[src/rtl/pe_window_sequencer.sv]
// Scanline sequencer producing per-pixel WIN0/WIN1 flags for the window masker.
// Optional macro WIN_SHADOW_EN: latch window/enable registers at line_start.
module pe_window_sequencer #(
  parameter int H_VISIBLE = 240,
  parameter int V_VISIBLE = 160
) (
  input  logic        clock,
  input  logic        reset_n,
  input  logic        line_start,
  input  logic [7:0]  vcount,
  input  logic        pixel_en,
  input  logic [15:0] dispcnt,
  input  logic [15:0] win0h,
  input  logic [15:0] win0v,
  input  logic [15:0] win1h,
  input  logic [15:0] win1v,
  output logic        win0,
  output logic        win1,
  output logic [7:0]  pix_x,
  output logic        pix_valid,
  output logic        line_done
);

  typedef enum logic [1:0] {
    ST_IDLE   = 2'd0,
    ST_ACTIVE = 2'd1,
    ST_DONE   = 2'd2
  } state_t;

  localparam logic [7:0] X_LAST  = 8'(H_VISIBLE - 1);
  localparam logic [7:0] V_LIMIT = 8'(V_VISIBLE);

  // Half-open interval test with wrap-around; lo == hi is an empty window.
  function automatic logic range_hit(input logic [7:0] lo, input logic [7:0] hi,
                                     input logic [7:0] v);
    logic hit_s;
    if (lo == hi) begin
      hit_s = 1'b0;
    end else if (lo < hi) begin
      hit_s = (v >= lo) && (v < hi);
    end else begin
      hit_s = (v >= lo) || (v < hi);
    end
    return hit_s;
  endfunction

  state_t     state_r;
  logic [7:0] x_r;
  logic       vin0_r;
  logic       vin1_r;
  logic       win0_r;
  logic       win1_r;
  logic [7:0] pix_x_r;
  logic       pix_valid_r;
  logic       line_done_r;

  logic [15:0] win0h_s;
  logic [15:0] win1h_s;
  logic [1:0]  en_s;
  logic        unused_dispcnt_s;

  assign unused_dispcnt_s = ^{dispcnt[15], dispcnt[12:0]};

`ifdef WIN_SHADOW_EN
  logic [15:0] win0h_sh_r;
  logic [15:0] win1h_sh_r;
  logic [1:0]  en_sh_r;

  // Shadow copies of horizontal bounds and enables, refreshed once per line.
  always_ff @(posedge clock or negedge reset_n) begin
    if (!reset_n) begin
      win0h_sh_r <= 16'h0000;
      win1h_sh_r <= 16'h0000;
      en_sh_r    <= 2'b00;
    end else if (line_start) begin
      win0h_sh_r <= win0h;
      win1h_sh_r <= win1h;
      en_sh_r    <= dispcnt[14:13];
    end else begin
      win0h_sh_r <= win0h_sh_r;
      win1h_sh_r <= win1h_sh_r;
      en_sh_r    <= en_sh_r;
    end
  end

  assign win0h_s = win0h_sh_r;
  assign win1h_s = win1h_sh_r;
  assign en_s    = en_sh_r;
`else
  assign win0h_s = win0h;
  assign win1h_s = win1h;
  assign en_s    = dispcnt[14:13];
`endif

  // Line FSM: line_start always wins, aborting any line in progress.
  always_ff @(posedge clock or negedge reset_n) begin
    if (!reset_n) begin
      state_r     <= ST_IDLE;
      x_r         <= 8'd0;
      vin0_r      <= 1'b0;
      vin1_r      <= 1'b0;
      win0_r      <= 1'b0;
      win1_r      <= 1'b0;
      pix_x_r     <= 8'd0;
      pix_valid_r <= 1'b0;
      line_done_r <= 1'b0;
    end else begin
      pix_valid_r <= 1'b0;
      line_done_r <= 1'b0;
      if (line_start) begin
        x_r     <= 8'd0;
        vin0_r  <= range_hit(win0v[15:8], win0v[7:0], vcount);
        vin1_r  <= range_hit(win1v[15:8], win1v[7:0], vcount);
        state_r <= (vcount < V_LIMIT) ? ST_ACTIVE : ST_IDLE;
      end else begin
        case (state_r)
          ST_ACTIVE: begin
            if (pixel_en) begin
              pix_valid_r <= 1'b1;
              pix_x_r     <= x_r;
              win0_r      <= en_s[0] & vin0_r & range_hit(win0h_s[15:8], win0h_s[7:0], x_r);
              win1_r      <= en_s[1] & vin1_r & range_hit(win1h_s[15:8], win1h_s[7:0], x_r);
              if (x_r == X_LAST) begin
                x_r     <= 8'd0;
                state_r <= ST_DONE;
              end else begin
                x_r     <= x_r + 8'd1;
              end
            end else begin
              state_r <= ST_ACTIVE;
            end
          end
          ST_DONE: begin
            line_done_r <= 1'b1;
            state_r     <= ST_IDLE;
          end
          ST_IDLE: begin
            state_r <= ST_IDLE;
          end
          default: begin
            state_r <= ST_IDLE;
          end
        endcase
      end
    end
  end

  assign win0      = win0_r;
  assign win1      = win1_r;
  assign pix_x     = pix_x_r;
  assign pix_valid = pix_valid_r;
  assign line_done = line_done_r;

endmodule

[config.mk]
export PLATFORM = ihp-sg13g2
export DESIGN_NAME = pe_window_sequencer
export DESIGN_NICKNAME = d
export VERILOG_FILES = /design/src/rtl/pe_window_sequencer.sv
export SDC_FILE = /design/constraint.sdc
export NUM_CORES = 1
export LEC_CHECK = 0
export ABC_AREA = 1
export BUFFER_PORTS_ARGS = -buffer_cell sg13g2_buf_2
export CAP_MARGIN = 20
export CORE_MARGIN = 30
export CORE_UTILIZATION = 48
export DETAILED_ROUTE_END_ITERATION = 6
export PLACE_DENSITY = 0.84
export SYNTH_ARGS = -nofsm -noshare
export SYNTH_HDL_FRONTEND = slang
export SYNTH_SLANG_ARGS = --single-unit
export TNS_END_PERCENT = 5
[constraint.sdc]
create_clock -name clock -period 1.1 [get_ports clock]
set_input_delay 0.055 -clock clock [delete_from_list [all_inputs] [get_ports clock]]
set_output_delay 0.055 -clock clock [all_outputs]
set_load 0.1 [all_outputs]
# After elaboration in Yosys (flattened, before gate mapping)
# Index checks and enable logic that the tools add are counted.
# op_classes
n_mux	28
addsub	1
reduce_logical	12
n_lt_le_gt_ge	13
n_eq_ne	8
n_bitwise	5
# ops
op	n
8-bit < comparator	8
8-bit equality test	4
8-bit greater-or-equal comparator	4
8-bit two-way mux	4
1-bit two-way mux	20
8-bit by 1-bit adder with 8-bit output, second input constant	1
8-bit equality test, second input constant	1
8-bit < comparator, second input constant	1
2-bit two-way mux	4
1-bit AND	4
1-bit logical AND	4
1-bit logical OR	4
4-bit inequality test, second input constant	1
2-bit nonzero test	2
3-bit AND reduction	1
2-bit by 1-bit equality test with 1-bit output, second input constant	1
2-bit equality test, second input constant	1
2-bit AND reduction	1
1-bit inverter	1
# totals
output_inout_bits	12
reg_bits	24
in_bits	92

# Depth between registers and ports, before layout
# Gate-level depths: netlist of the first run.
# logic_depth
word_depth	8
ltp_mapped	15
mapped_depth_nobuf	14

# Worst setup path before layout of the first run
# Ideal clock, no wire load.
# synth_path
kind	register to register
start	register x_r[1]
end	register x_r[7]
n_path_buf	1
period_less_slack_ps	1036
required_ps	977
arrival_ps	913
path_stages_with_launch	15
path_slack_ps	64
cell_sequence	dfrbpq_1 -> buf_16 -> nand2_2 -> nor2_2 -> inv_2 -> nor2_2 -> inv_2 -> nor2_2 -> inv_2 -> nor2_2 -> inv_2 -> nor2_2 -> inv_2 -> a21oi_2 -> o21ai_1
# synth_via
elab_chain_cells	5
elab_cells_between_ends	6
cone_classes	add/sub (1); eq/ne (1); mux (4)
# synth_lines
item	line_no	source
from (decl)	48	logic [7:0] x_r;
from (signal assigned)	127	x_r <= x_r + 8'd1;
8-bit by 1-bit adder with 8-bit output / 8-bit equality test (equally long branches)	127, 123	
8-bit two-way mux (*)	123	if (x_r == X_LAST) begin
8-bit two-way mux (*)	118	if (pixel_en) begin
8-bit two-way mux (*)	116	case (state_r)
8-bit two-way mux (*)	110	if (line_start) begin
# Every way passes the cells marked *; elsewhere a longest branch is shown, timed or not. The select of a mux whose other input is x is not followed.
# A chain may end at the register's enable or synchronous reset.

# Worst setup path after layout of the first run
# layout_path
start	register x_r[2]
end	register win0_r, in the netlist win0
# layout_via
elab_chain_cells	8
elab_cells_between_ends	10
cone_classes	order compare (2); mux (5); bitwise (1); reduce/logical (2)
# layout_lines
item	line_no	source
8-bit greater-or-equal comparator / 8-bit < comparator (equally long branches)	40, 42	
1-bit logical OR / 1-bit logical AND (equally long branches)	42, 40	
1-bit two-way mux (*)	39	end else if (lo < hi) begin
1-bit two-way mux (*)	37	if (lo == hi) begin
1-bit two-way mux (*)	118	
1-bit two-way mux (*)	116	
1-bit two-way mux (*)	110	
1-bit AND (*)	121	win0_r <= en_s[0] & vin0_r & range_hit(win0h_s[15:8], win0h_s[7:0], x_r);
to (signal assigned)	121	
to (decl)	51	logic win0_r;
# Marks and branches as above.

==> impl_metrics.tcl, run 1 <==
set metrics [dict create \
    hp-class "input pin to flop" \
    period_needed_ns 1.08 \
    p_comb_share_pct 34.0 \
    layout_common_cells "nand2_1 (134), buf_2 (91), inv_1 (80), nor2_1 (60), a22oi_1 (40)" \
    slowest_delay_ns 0.19 \
    hpwlAfterDp_microns 10800 \
    drcViolationCount 0 \
    die_h_microns 161 \
    routed_wl_microns 12400 \
    grt_setup_unrepaired "true" \
    port_buffers 89 \
    io_pins 104 \
    antenna_cells 0 \
    syn_inst 483 \
    fmax_ghz 0.928 \
    relSlewSlack_pct 90.7 \
    yosysUniqueCellTypes 26 \
    p_int_mw 1.74 \
    yosys_warnings 1 \
    nFillCells 614 \
    cts.sinks 24 \
    switchingPower_uw 804 \
    maxCapViolations 0 \
    overflow 0 \
    power.leakage_nw 270 \
    start_kind "flop" \
    irDropWorstVdd_mv 8.54 \
    clock_skew_ns 0.00324 \
    power_frac_clock_pct 13.6 \
    drive_gt1_share_pct 23.0 \
    setup_viol 0 \
    grt_pass1_vias 3210 \
    ys_seq_area_share_pct 24.2 \
    syn_area_per_cell_sq_um 10.1 \
    path_cells "buf_8, inv_8, nor2_1, a21oi_1, nand2_1, nand2_2, nand2_2, nand2_1, nand2_1, nand2_1, nand2_1, nand2_1, nand2_1, nand2_1, nand2_1" \
    holdPathStages 2 \
    crit_cells 15 \
    via_per_inst 5.61 \
    fin_nets 685 \
    worst_path_max_delay_cell "dfrbpq_2" \
    drv_fanout 0 \
    seqPwrFrac_pct 52.4 \
    finalSetupTns_ns 0 \
    hold_viol_final 0 \
    finalPower_mw 2.55 \
    coreArea_sq_um 9860 \
    track_usage_pct 6.33 \
    crit_arrival_ns 1.15 \
    final-seq-area_sq_um 1180 \
    cpLargestDelayFamily "simple AND/OR/NAND/NOR gates" \
    cts_tree "done" \
    synth_fp_nets 575 \
    slew_viol_final 0 \
    endpoint_kind "flop" \
    syn_to_final_growth_pct 20.4 \
    cts_buffer_depth 2 \
    vias 3314 \
    antenna_left 0 \
    worst_pin_slew_ns 0.234 \
    fp-row-count 26 \
    final_area_sq_um 5860 \
    synth_seq_cells 24 \
    routedWlPerCell_microns 20.9 \
    routabilityCongestion 0.562 \
    syn-cell-area_sq_um 4860 \
    worstPathMaxFanout 7 \
    multi_input_area_sq_um 3050 \
    antenna_found_initial 0 \
    worstSetupPathType "flop to flop" \
    required_ns 1.18 \
    tap_cells 0 \
    p_sw_share_pct 31.6 \
    place_area_sq_um 5680 \
    grt_max_degree 9 \
    clock-root-buffer "buf_4" \
    clock_latency_ns 0.19 \
    worst_path_most_repeated_cell "nand2_1" \
    outcome "finished clean" \
    clkTransAtPathRegs_ns 0.05 \
    timing.final.crit_share_pct 98.0 \
    initial_core_util_pct 49.3 \
    die-area_sq_um 25800 \
    powerDensity_nw_per_um2 435 \
    layout_commonest_cell "nand2_1" \
    worstRegToRegCells 15 \
    dr.pass1.iters 4 \
    fp.dieW_microns 161 \
    cts.htree.levels 2 \
    timing.critical_path.buf_inv 2 \
    numCtsBuffers 5 \
    grt_pass1_wl_microns 19300 \
    fin_hold_ws_ns 0.0575 \
    drtIter0Drc 195 \
    fin_util_pct 59.4 \
]
## per-stage QoR
step,setup slack [ns],cells
floorplan,0.0640,483
global placement,0.0234,581
detailed placement,0.00339,581
CTS,0.00849,586
global route,-0.0659,591
finish,0.0222,591
## worst register-to-register path: cells and delay by family (launching register included)
family | cells | stage delay [ns]
compound gates | 1 | 0.08
buf+inv | 2 | 0.12
flops | 1 | 0.19
simple gates | 12 | 0.57
## cell type report
type	count	area share [%]
multi-input combinational	358	52.0
inverter	92	9.23
timing repair buffer	112	17.3
sequential	24	20.2
clock buffer	5	1.24
## power by group through the flow
stage	sequential [mW]	clock, mW	combinational (mW)
2_1_floorplan	1.60	0	0.317
3_3_place_gp	1.34	0	0.837
3_5_place_dp	1.35	0	0.853
4_1_cts	1.33	0.355	0.858
5_1_grt	1.34	0.382	0.945
6_report	1.33	0.347	0.865
## synth_stat cells
library cell	instances	area, sq um
buf_2	3	27.2
o21ai_1	23	209
inv_2	9	65.3
buf_8	1	23.6
a21oi_2	1	14.5
inv_8	1	18.1
nor2_2	5	54.4
nand2_1	144	1050
inv_4	2	21.8
nor2_1	62	450
nor3_1	7	63.5
buf_16	1	45.4
nand4_1	1	10.9
a22oi_1	40	434
buf_4	4	58.1
nand2b_1	6	54.4
nand3_1	18	163
inv_1	80	435
a21oi_1	29	263
nor4_1	2	21.8
nand3b_1	3	38.1
a21o_1	1	12.7
dfrbpq_1	24	1180
nand2_2	1	10.9
nor2b_1	13	118
xnor2_1	2	29.0
## per-layer routing
metal | global-route usage [%] | wire (microns) | share of wire (%)
Metal3 | 9.55 | 5140 | 42
Metal5 | 0 | 0 | 0
Metal4 | 0.190 | 600 | 4.9
Metal2 | 16.3 | 6630 | 54
## repair_timing
| action | CTS | global route |
|---|---|---|
| setup buffers | 0 | 5 |
| pin swaps | 0 | 3 |
| hold buffers | 0 | 0 |
| gates resized for setup | 2 | 19 |
| setup endpoints to repair | 6 | 10 |
## logic make-up (layout without fill, tap and decap cells)
kind of cell / count (synthesis) / after routing / share of synthesized area [%]
AOI/OAI and AO/OA: 94 / 94 / 19.2
xor gates and xnor gates: 2 / 2 / 0.597
buffers and inverters: 101 / 209 / 14.3
DFF: 24 / 24 / 24.2
and+or+nand+nor: 262 / 262 / 41.8
## path summary, 6_finish.rpt
check	from	to	slack (ns)
setup / recovery	x_r[2]$_DFFE_PN0P_	win0$_DFFE_PN0P_	0.02
hold / removal	line_start	line_done$_DFF_PN0_	0.06
setup reg to reg	x_r[2]$_DFFE_PN0P_	win0$_DFFE_PN0P_	0.02
hold reg to reg	state_r[0]$_DFFE_PN0P_	line_done$_DFF_PN0_	0.26
max in group asynchronous	reset_n	pix_x[4]$_DFFE_PN0P_	0.72
min in group asynchronous	reset_n	x_r[7]$_DFFE_PN0P_	0.09
## state kept, by name (all words and copies together) (netlist names)
name / cells
pix_x: 8
x_r: 8
vin0_r: 1
vin1_r: 1
line_done: 1
pix_valid: 1
win0: 1
state_r: 2
win1: 1
Note: power is estimated with default switching activity, not from simulation.
==> run 2: changes to the inputs <==
BUFFER_PORTS_ARGS = -buffer_cell sg13g2_buf_4   (was -buffer_cell sg13g2_buf_2)
==> run 2 against run 1 <==
Compared with the run above: sequential share of layout area fell by 1.7 points; worst setup slack got worse by 0.0084 ns; largest cell class unchanged; worst hold slack got worse by 0.028 ns; clock-buffer cell count did not move; global-route usage rose by 0.11 points; cell area rose by 8.6%; flip-flop and latch count did not move; critical path depth fell by 1.
==> impl_metrics.tcl, run 2 (same netlist as run 1, synthesis figures left out) <==
set metrics [dict create \
    outcome "finished clean" \
    switchingPower_uw 814 \
    powerDensity_nw_per_um2 417 \
    timing.final.crit_share_pct 98.7 \
    worstSetupPathType "flop to flop" \
    p_sw_share_pct 30.7 \
    grt_setup_unrepaired "true" \
    irDropWorstVdd_mv 7.49 \
    period_needed_ns 1.09 \
    fmax_ghz 0.921 \
    p_comb_share_pct 36.3 \
    worstPathMaxFanout 8 \
    drtIter0Drc 169 \
    worst_pin_slew_ns 0.224 \
    syn_to_final_growth_pct 30.7 \
    vias 3296 \
    power.leakage_nw 253 \
    drv_fanout 0 \
    die-area_sq_um 25800 \
    fin_nets 690 \
    track_usage_pct 6.44 \
    timing.rr.end "win1$_DFFE_PN0P_" \
    setup_viol 0 \
    fin_util_pct 64.5 \
    routabilityCongestion 0.559 \
    seqPwrFrac_pct 50.4 \
    worstRegToRegCells 14 \
    die_h_microns 161 \
    antenna_found_initial 0 \
    antenna_cells 0 \
    cts_buffer_depth 2 \
    holdPathStages 2 \
    clkTransAtPathRegs_ns 0.05 \
    fp-row-count 26 \
    place_area_sq_um 6200 \
    endpoint_kind "flop" \
    routed_wl_microns 12700 \
    multi_input_area_sq_um 3030 \
    drcViolationCount 0 \
    drive_gt1_share_pct 22.1 \
    hpwlAfterDp_microns 11100 \
    worstReg2RegStart "x_r[1]$_DFFE_PN0P_" \
    required_ns 1.17 \
    power_frac_clock_pct 13.2 \
    cts.sinks 24 \
    clock-root-buffer "buf_4" \
    layout_common_cells "nand2_1 (137), buf_4 (94), inv_1 (79), nor2_1 (60), a22oi_1 (40)" \
    slowest_delay_ns 0.20 \
    final-seq-area_sq_um 1180 \
    whs_endpoint "line_done$_DFF_PN0_" \
    grt_max_degree 9 \
    hp-class "input pin to flop" \
    finalPower_mw 2.65 \
    relSlewSlack_pct 91.1 \
    io_pins 104 \
    clock_skew_ns 0.00601 \
    via_per_inst 5.53 \
    coreArea_sq_um 9860 \
    dr.pass1.iters 4 \
    clock_latency_ns 0.19 \
    crit_arrival_ns 1.16 \
    final_area_sq_um 6360 \
    worst_path_most_repeated_cell "nand2_1" \
    hold_viol_final 0 \
    cts_tree "done" \
    maxCapViolations 0 \
    reg2reg_slack_ns 0.01 \
    antenna_left 0 \
    layout_commonest_cell "nand2_1" \
    cts_hold_buf 0 \
    start_kind "flop" \
    slew_viol_final 0 \
    port_buffers 89 \
    finalSetupTns_ns 0 \
    cts.htree.levels 2 \
    overflow 0 \
    p_int_mw 1.84 \
    hp-start "line_start" \
    numCtsBuffers 5 \
    worst_path_max_delay_cell "dfrbpq_2" \
    fp.dieW_microns 161 \
    initial_core_util_pct 49.3 \
    grt_pass1_vias 3192 \
    grt_pass1_wl_microns 19700 \
    nFillCells 569 \
    path_cells "buf_8, buf_1, o21ai_1, nand2_1, nand2_1, nand2_1, nand2_1, nand2_1, nand2_1, nand2_1, nand2_1, nand2_1, nand2_1, nand2_1" \
    routedWlPerCell_microns 21.3 \
    tap_cells 0 \
]
run 2: changes by cell type in the layout (fill, tap and decap cells not counted):
cell      previous run  this run
a21oi_1             28        29
a21oi_2              2         1
buf_1               19        23
buf_2               91         3
buf_4                5        94
dfrbpq_1            19        21
dfrbpq_2             5         3
inv_1               80        79
inv_2                9        10
nand2_1            134       137
nand2_2             11         8
run 2: area by class of cell:
cell class	instances	area share [%]
multi-input cells	358	47.6
inverters	92	8.53
repair buffers	117	24.1
flip-flops and latches	24	18.6
clock buffers	5	1.14
run 2: worst max path at each step:
| stage | start | end | slack, ns |
|---|---|---|---|
| after floorplan | x_r[1]$_DFFE_PN0P_ | x_r[7]$_DFFE_PN0P_ | 0.06 |
| after global placement | x_r[3]$_DFFE_PN0P_ | win1$_DFFE_PN0P_ | 0.04 |
| after detailed placement | x_r[3]$_DFFE_PN0P_ | win1$_DFFE_PN0P_ | -0.009 |
| after CTS | x_r[2]$_DFFE_PN0P_ | win1$_DFFE_PN0P_ | 0.0007 |
| after global routing | x_r[1]$_DFFE_PN0P_ | win1$_DFFE_PN0P_ | -0.07 |
| final | x_r[1]$_DFFE_PN0P_ | win1$_DFFE_PN0P_ | 0.01 |
run 2: stage by stage:
stage | std cells | setup WS [ns] | hold WS (ns)
after floorplan | 483 | 0.0640 | 0.152
after global placement | 586 | 0.0447 | 0.232
after detailed placement | 586 | -0.00896 | 0.229
after CTS | 591 | 0.000712 | 0.0230
after global routing | 596 | -0.0712 | 0.0189
final | 596 | 0.0138 | 0.0294
run 2: critical path, delay by kind of cell, from the launching register on:
kind | cells | cell delay [ns]
compound gates | 1 | 0.10
flops | 1 | 0.20
simple gates | 11 | 0.53
buf+inv | 2 | 0.15
run 2: what timing repair did:
item | CTS | global route
setup buffers | 0 | 5
resized for setup | 3 | 13
gates cloned | 0 | 0
pin swaps | 0 | 5
setup endpoints to repair | 2 | 9
run 2: layer usage:
metal	GRT usage, %	wire, microns	vias to the layer above
Metal1	-	-	1780
Metal3	9.97	5280	67
Metal2	16.5	7130	1449
Metal5	0	0	-
Metal4	0	275	0
run 2: power by group through the flow:
| stage | clock network [mW] | registers, mW | logic, mW |
|---|---|---|---|
| floorplan | 0 | 1.60 | 0.317 |
| global placement | 0 | 1.35 | 0.938 |
| detailed placement | 0 | 1.35 | 0.954 |
| CTS | 0.359 | 1.34 | 0.958 |
| global route | 0.399 | 1.35 | 1.04 |
| finish | 0.351 | 1.34 | 0.963 |
==> run 3: changes to the inputs <==
BUFFER_PORTS_ARGS = default   (was -buffer_cell sg13g2_buf_4)
CORE_UTILIZATION = 59   (was 48)
DONT_BUFFER_PORTS = 1   (was default)
==> run 3 against run 2 <==
Compared with the run above: largest cell class unchanged; sequential share of layout area up 4.9 points; maximum frequency down 1.1%; worst setup slack worse by 0.012 ns; clock skew down 0.0033 ns.
==> impl_metrics.tcl, run 3 (same netlist as run 1, synthesis figures left out) <==
set metrics [dict create \
    fin_nets 604 \
    required_ns 1.17 \
    tap_cells 0 \
    fp.dieW_microns 151 \
    cts.htree.levels 2 \
    routed_wl_microns 11600 \
    slew_viol_final 0 \
    vias 3067 \
    outcome "finished clean" \
    crit_cells 13 \
    timing.final.crit_share_pct 99.8 \
    fmax_ghz 0.911 \
    layout_common_cells "nand2_1 (143), inv_1 (80), nor2_1 (61), a22oi_1 (40), a21oi_1 (29)" \
    timing.critical_path.buf_inv 6 \
    die_h_microns 151 \
    powerDensity_nw_per_um2 474 \
    layout_commonest_cell "nand2_1" \
    maxCapViolations 0 \
    drv_fanout 0 \
    grt_setup_unrepaired "true" \
    clock_skew_ns 0.00271 \
    syn_to_final_growth_pct 3.69 \
    clkTransAtPathRegs_ns 0.04 \
    reg2reg_slack_ns 0.002 \
    grt_max_degree 25 \
    antenna_left 0 \
    holdPathStages 2 \
    routedWlPerCell_microns 22.8 \
    switchingPower_uw 739 \
    antenna_cells 0 \
    power.leakage_nw 192 \
    dr.pass1.iters 5 \
    p_comb_share_pct 29.4 \
    endpoint_kind "flop" \
    cpLargestDelayFamily "simple AND/OR/NAND/NOR gates" \
    worstPathMaxFanout 7 \
    irDropWorstVdd_mv 6.86 \
    grt_pass1_vias 2968 \
    timing.rr.end "x_r[7]$_DFFE_PN0P_" \
    io_pins 104 \
    worstReg2RegStart "x_r[2]$_DFFE_PN0P_" \
    hp-class "input pin to flop" \
    drtIter0Drc 206 \
    worst_path_max_delay_cell "dfrbpq_2" \
    setup_viol 0 \
    overflow 0 \
    p_sw_share_pct 30.9 \
    port_buffers 0 \
    cts.sinks 24 \
    cp-startpoint "x_r[2]$_DFFE_PN0P_" \
    seqPwrFrac_pct 55.9 \
    clock_latency_ns 0.19 \
    start_kind "flop" \
    grt_pass1_wl_microns 17800 \
    track_usage_pct 6.98 \
    period_needed_ns 1.10 \
    fin_hold_ws_ns 0.0224 \
    slowest_delay_ns 0.26 \
    via_per_inst 6.01 \
    initial_core_util_pct 62.0 \
    crit_arrival_ns 1.17 \
    fin_util_pct 64.3 \
    routabilityCongestion 0.541 \
    worstSetupPathType "flop to flop" \
    antenna_found_initial 0 \
    path_cells "inv_8, nor2_2, inv_2, nor2_2, inv_2, nor2_2, inv_2, nor2_2, inv_2, nor2_2, inv_2, a21oi_2, o21ai_1" \
    hpwlAfterDp_microns 10100 \
    relSlewSlack_pct 82.1 \
    cts_tree "done" \
    coreArea_sq_um 7850 \
    power_frac_clock_pct 14.8 \
    hold_viol_final 0 \
    drcViolationCount 0 \
    die-area_sq_um 22700 \
    drive_gt1_share_pct 6.27 \
    clock-root-buffer "buf_4" \
    critPathCapture "x_r[7]$_DFFE_PN0P_" \
    worst_pin_slew_ns 0.450 \
    worstRegToRegCells 13 \
    cts_buffer_depth 2 \
    numCtsBuffers 5 \
    fp-row-count 23 \
    p_int_mw 1.65 \
]
==> run 3: power groups by stage <==
stage               sequential [mW]  combinational, mW  clock [mW]
floorplan                      1.60              0.317           0
global placement               1.35              0.662           0
detailed placement             1.35              0.677           0
CTS                            1.34              0.696       0.368
global route                   1.34              0.766       0.396
finish                         1.34              0.702       0.353
==> run 3: cell type report <==
| type | instances | area [sq um] |
|---|---|---|
| multi-input combinational | 358 | 3000 |
| fill | 457 | 2800 |
| sequential | 24 | 1180 |
| inverter | 92 | 541 |
| timing repair buffer | 31 | 247 |
| clock buffer | 5 | 72.6 |
==> run 3: layer usage <==
layer   up-vias  track usage (%)  wire (microns)
Metal3      125             10.8            4930
Metal2     1332             17.8            6090
Metal1     1602                -               -
Metal4        8            0.144             580
Metal5        -                0              52
==> run 3: timing repair <==
action                     4_1_cts  5_1_grt
gates resized for setup          3        3
hold endpoints to repair        25        0
pin swaps                        0        2
hold buffers                     2        0
setup endpoints to repair        4       13
setup buffers                    0        2
==> run 3: how the worst min path moves through the flow <==
stage                     startpoint                endpoint  slack, ns
after detailed placement  line_start     line_done$_DFF_PN0_       0.12
after global placement    line_start     line_done$_DFF_PN0_       0.12
final                     line_start  state_r[0]$_DFFE_PN0P_       0.02
after floorplan              reset_n     line_done$_DFF_PN0_       0.15
after CTS                 line_start  state_r[0]$_DFFE_PN0P_       0.01
after global routing      line_start  state_r[0]$_DFFE_PN0P_       0.02
==> run 3: metrics by stage <==
step | setup WS (ns) | std cells | cell area, sq um | total power, mW | TNS [ns]
5_1_grt | -0.0801 | 510 | 5040 | 2.51 | -0.278
6_report | 0.00216 | 510 | 5040 | 2.39 | 0
3_5_place_dp | -0.0559 | 497 | 4880 | 2.03 | -0.171
3_3_place_gp | 0.0164 | 497 | 4880 | 2.01 | 0
4_1_cts | 0.00398 | 504 | 4990 | 2.40 | 0
2_1_floorplan | 0.0640 | 483 | 4860 | 1.92 | 0
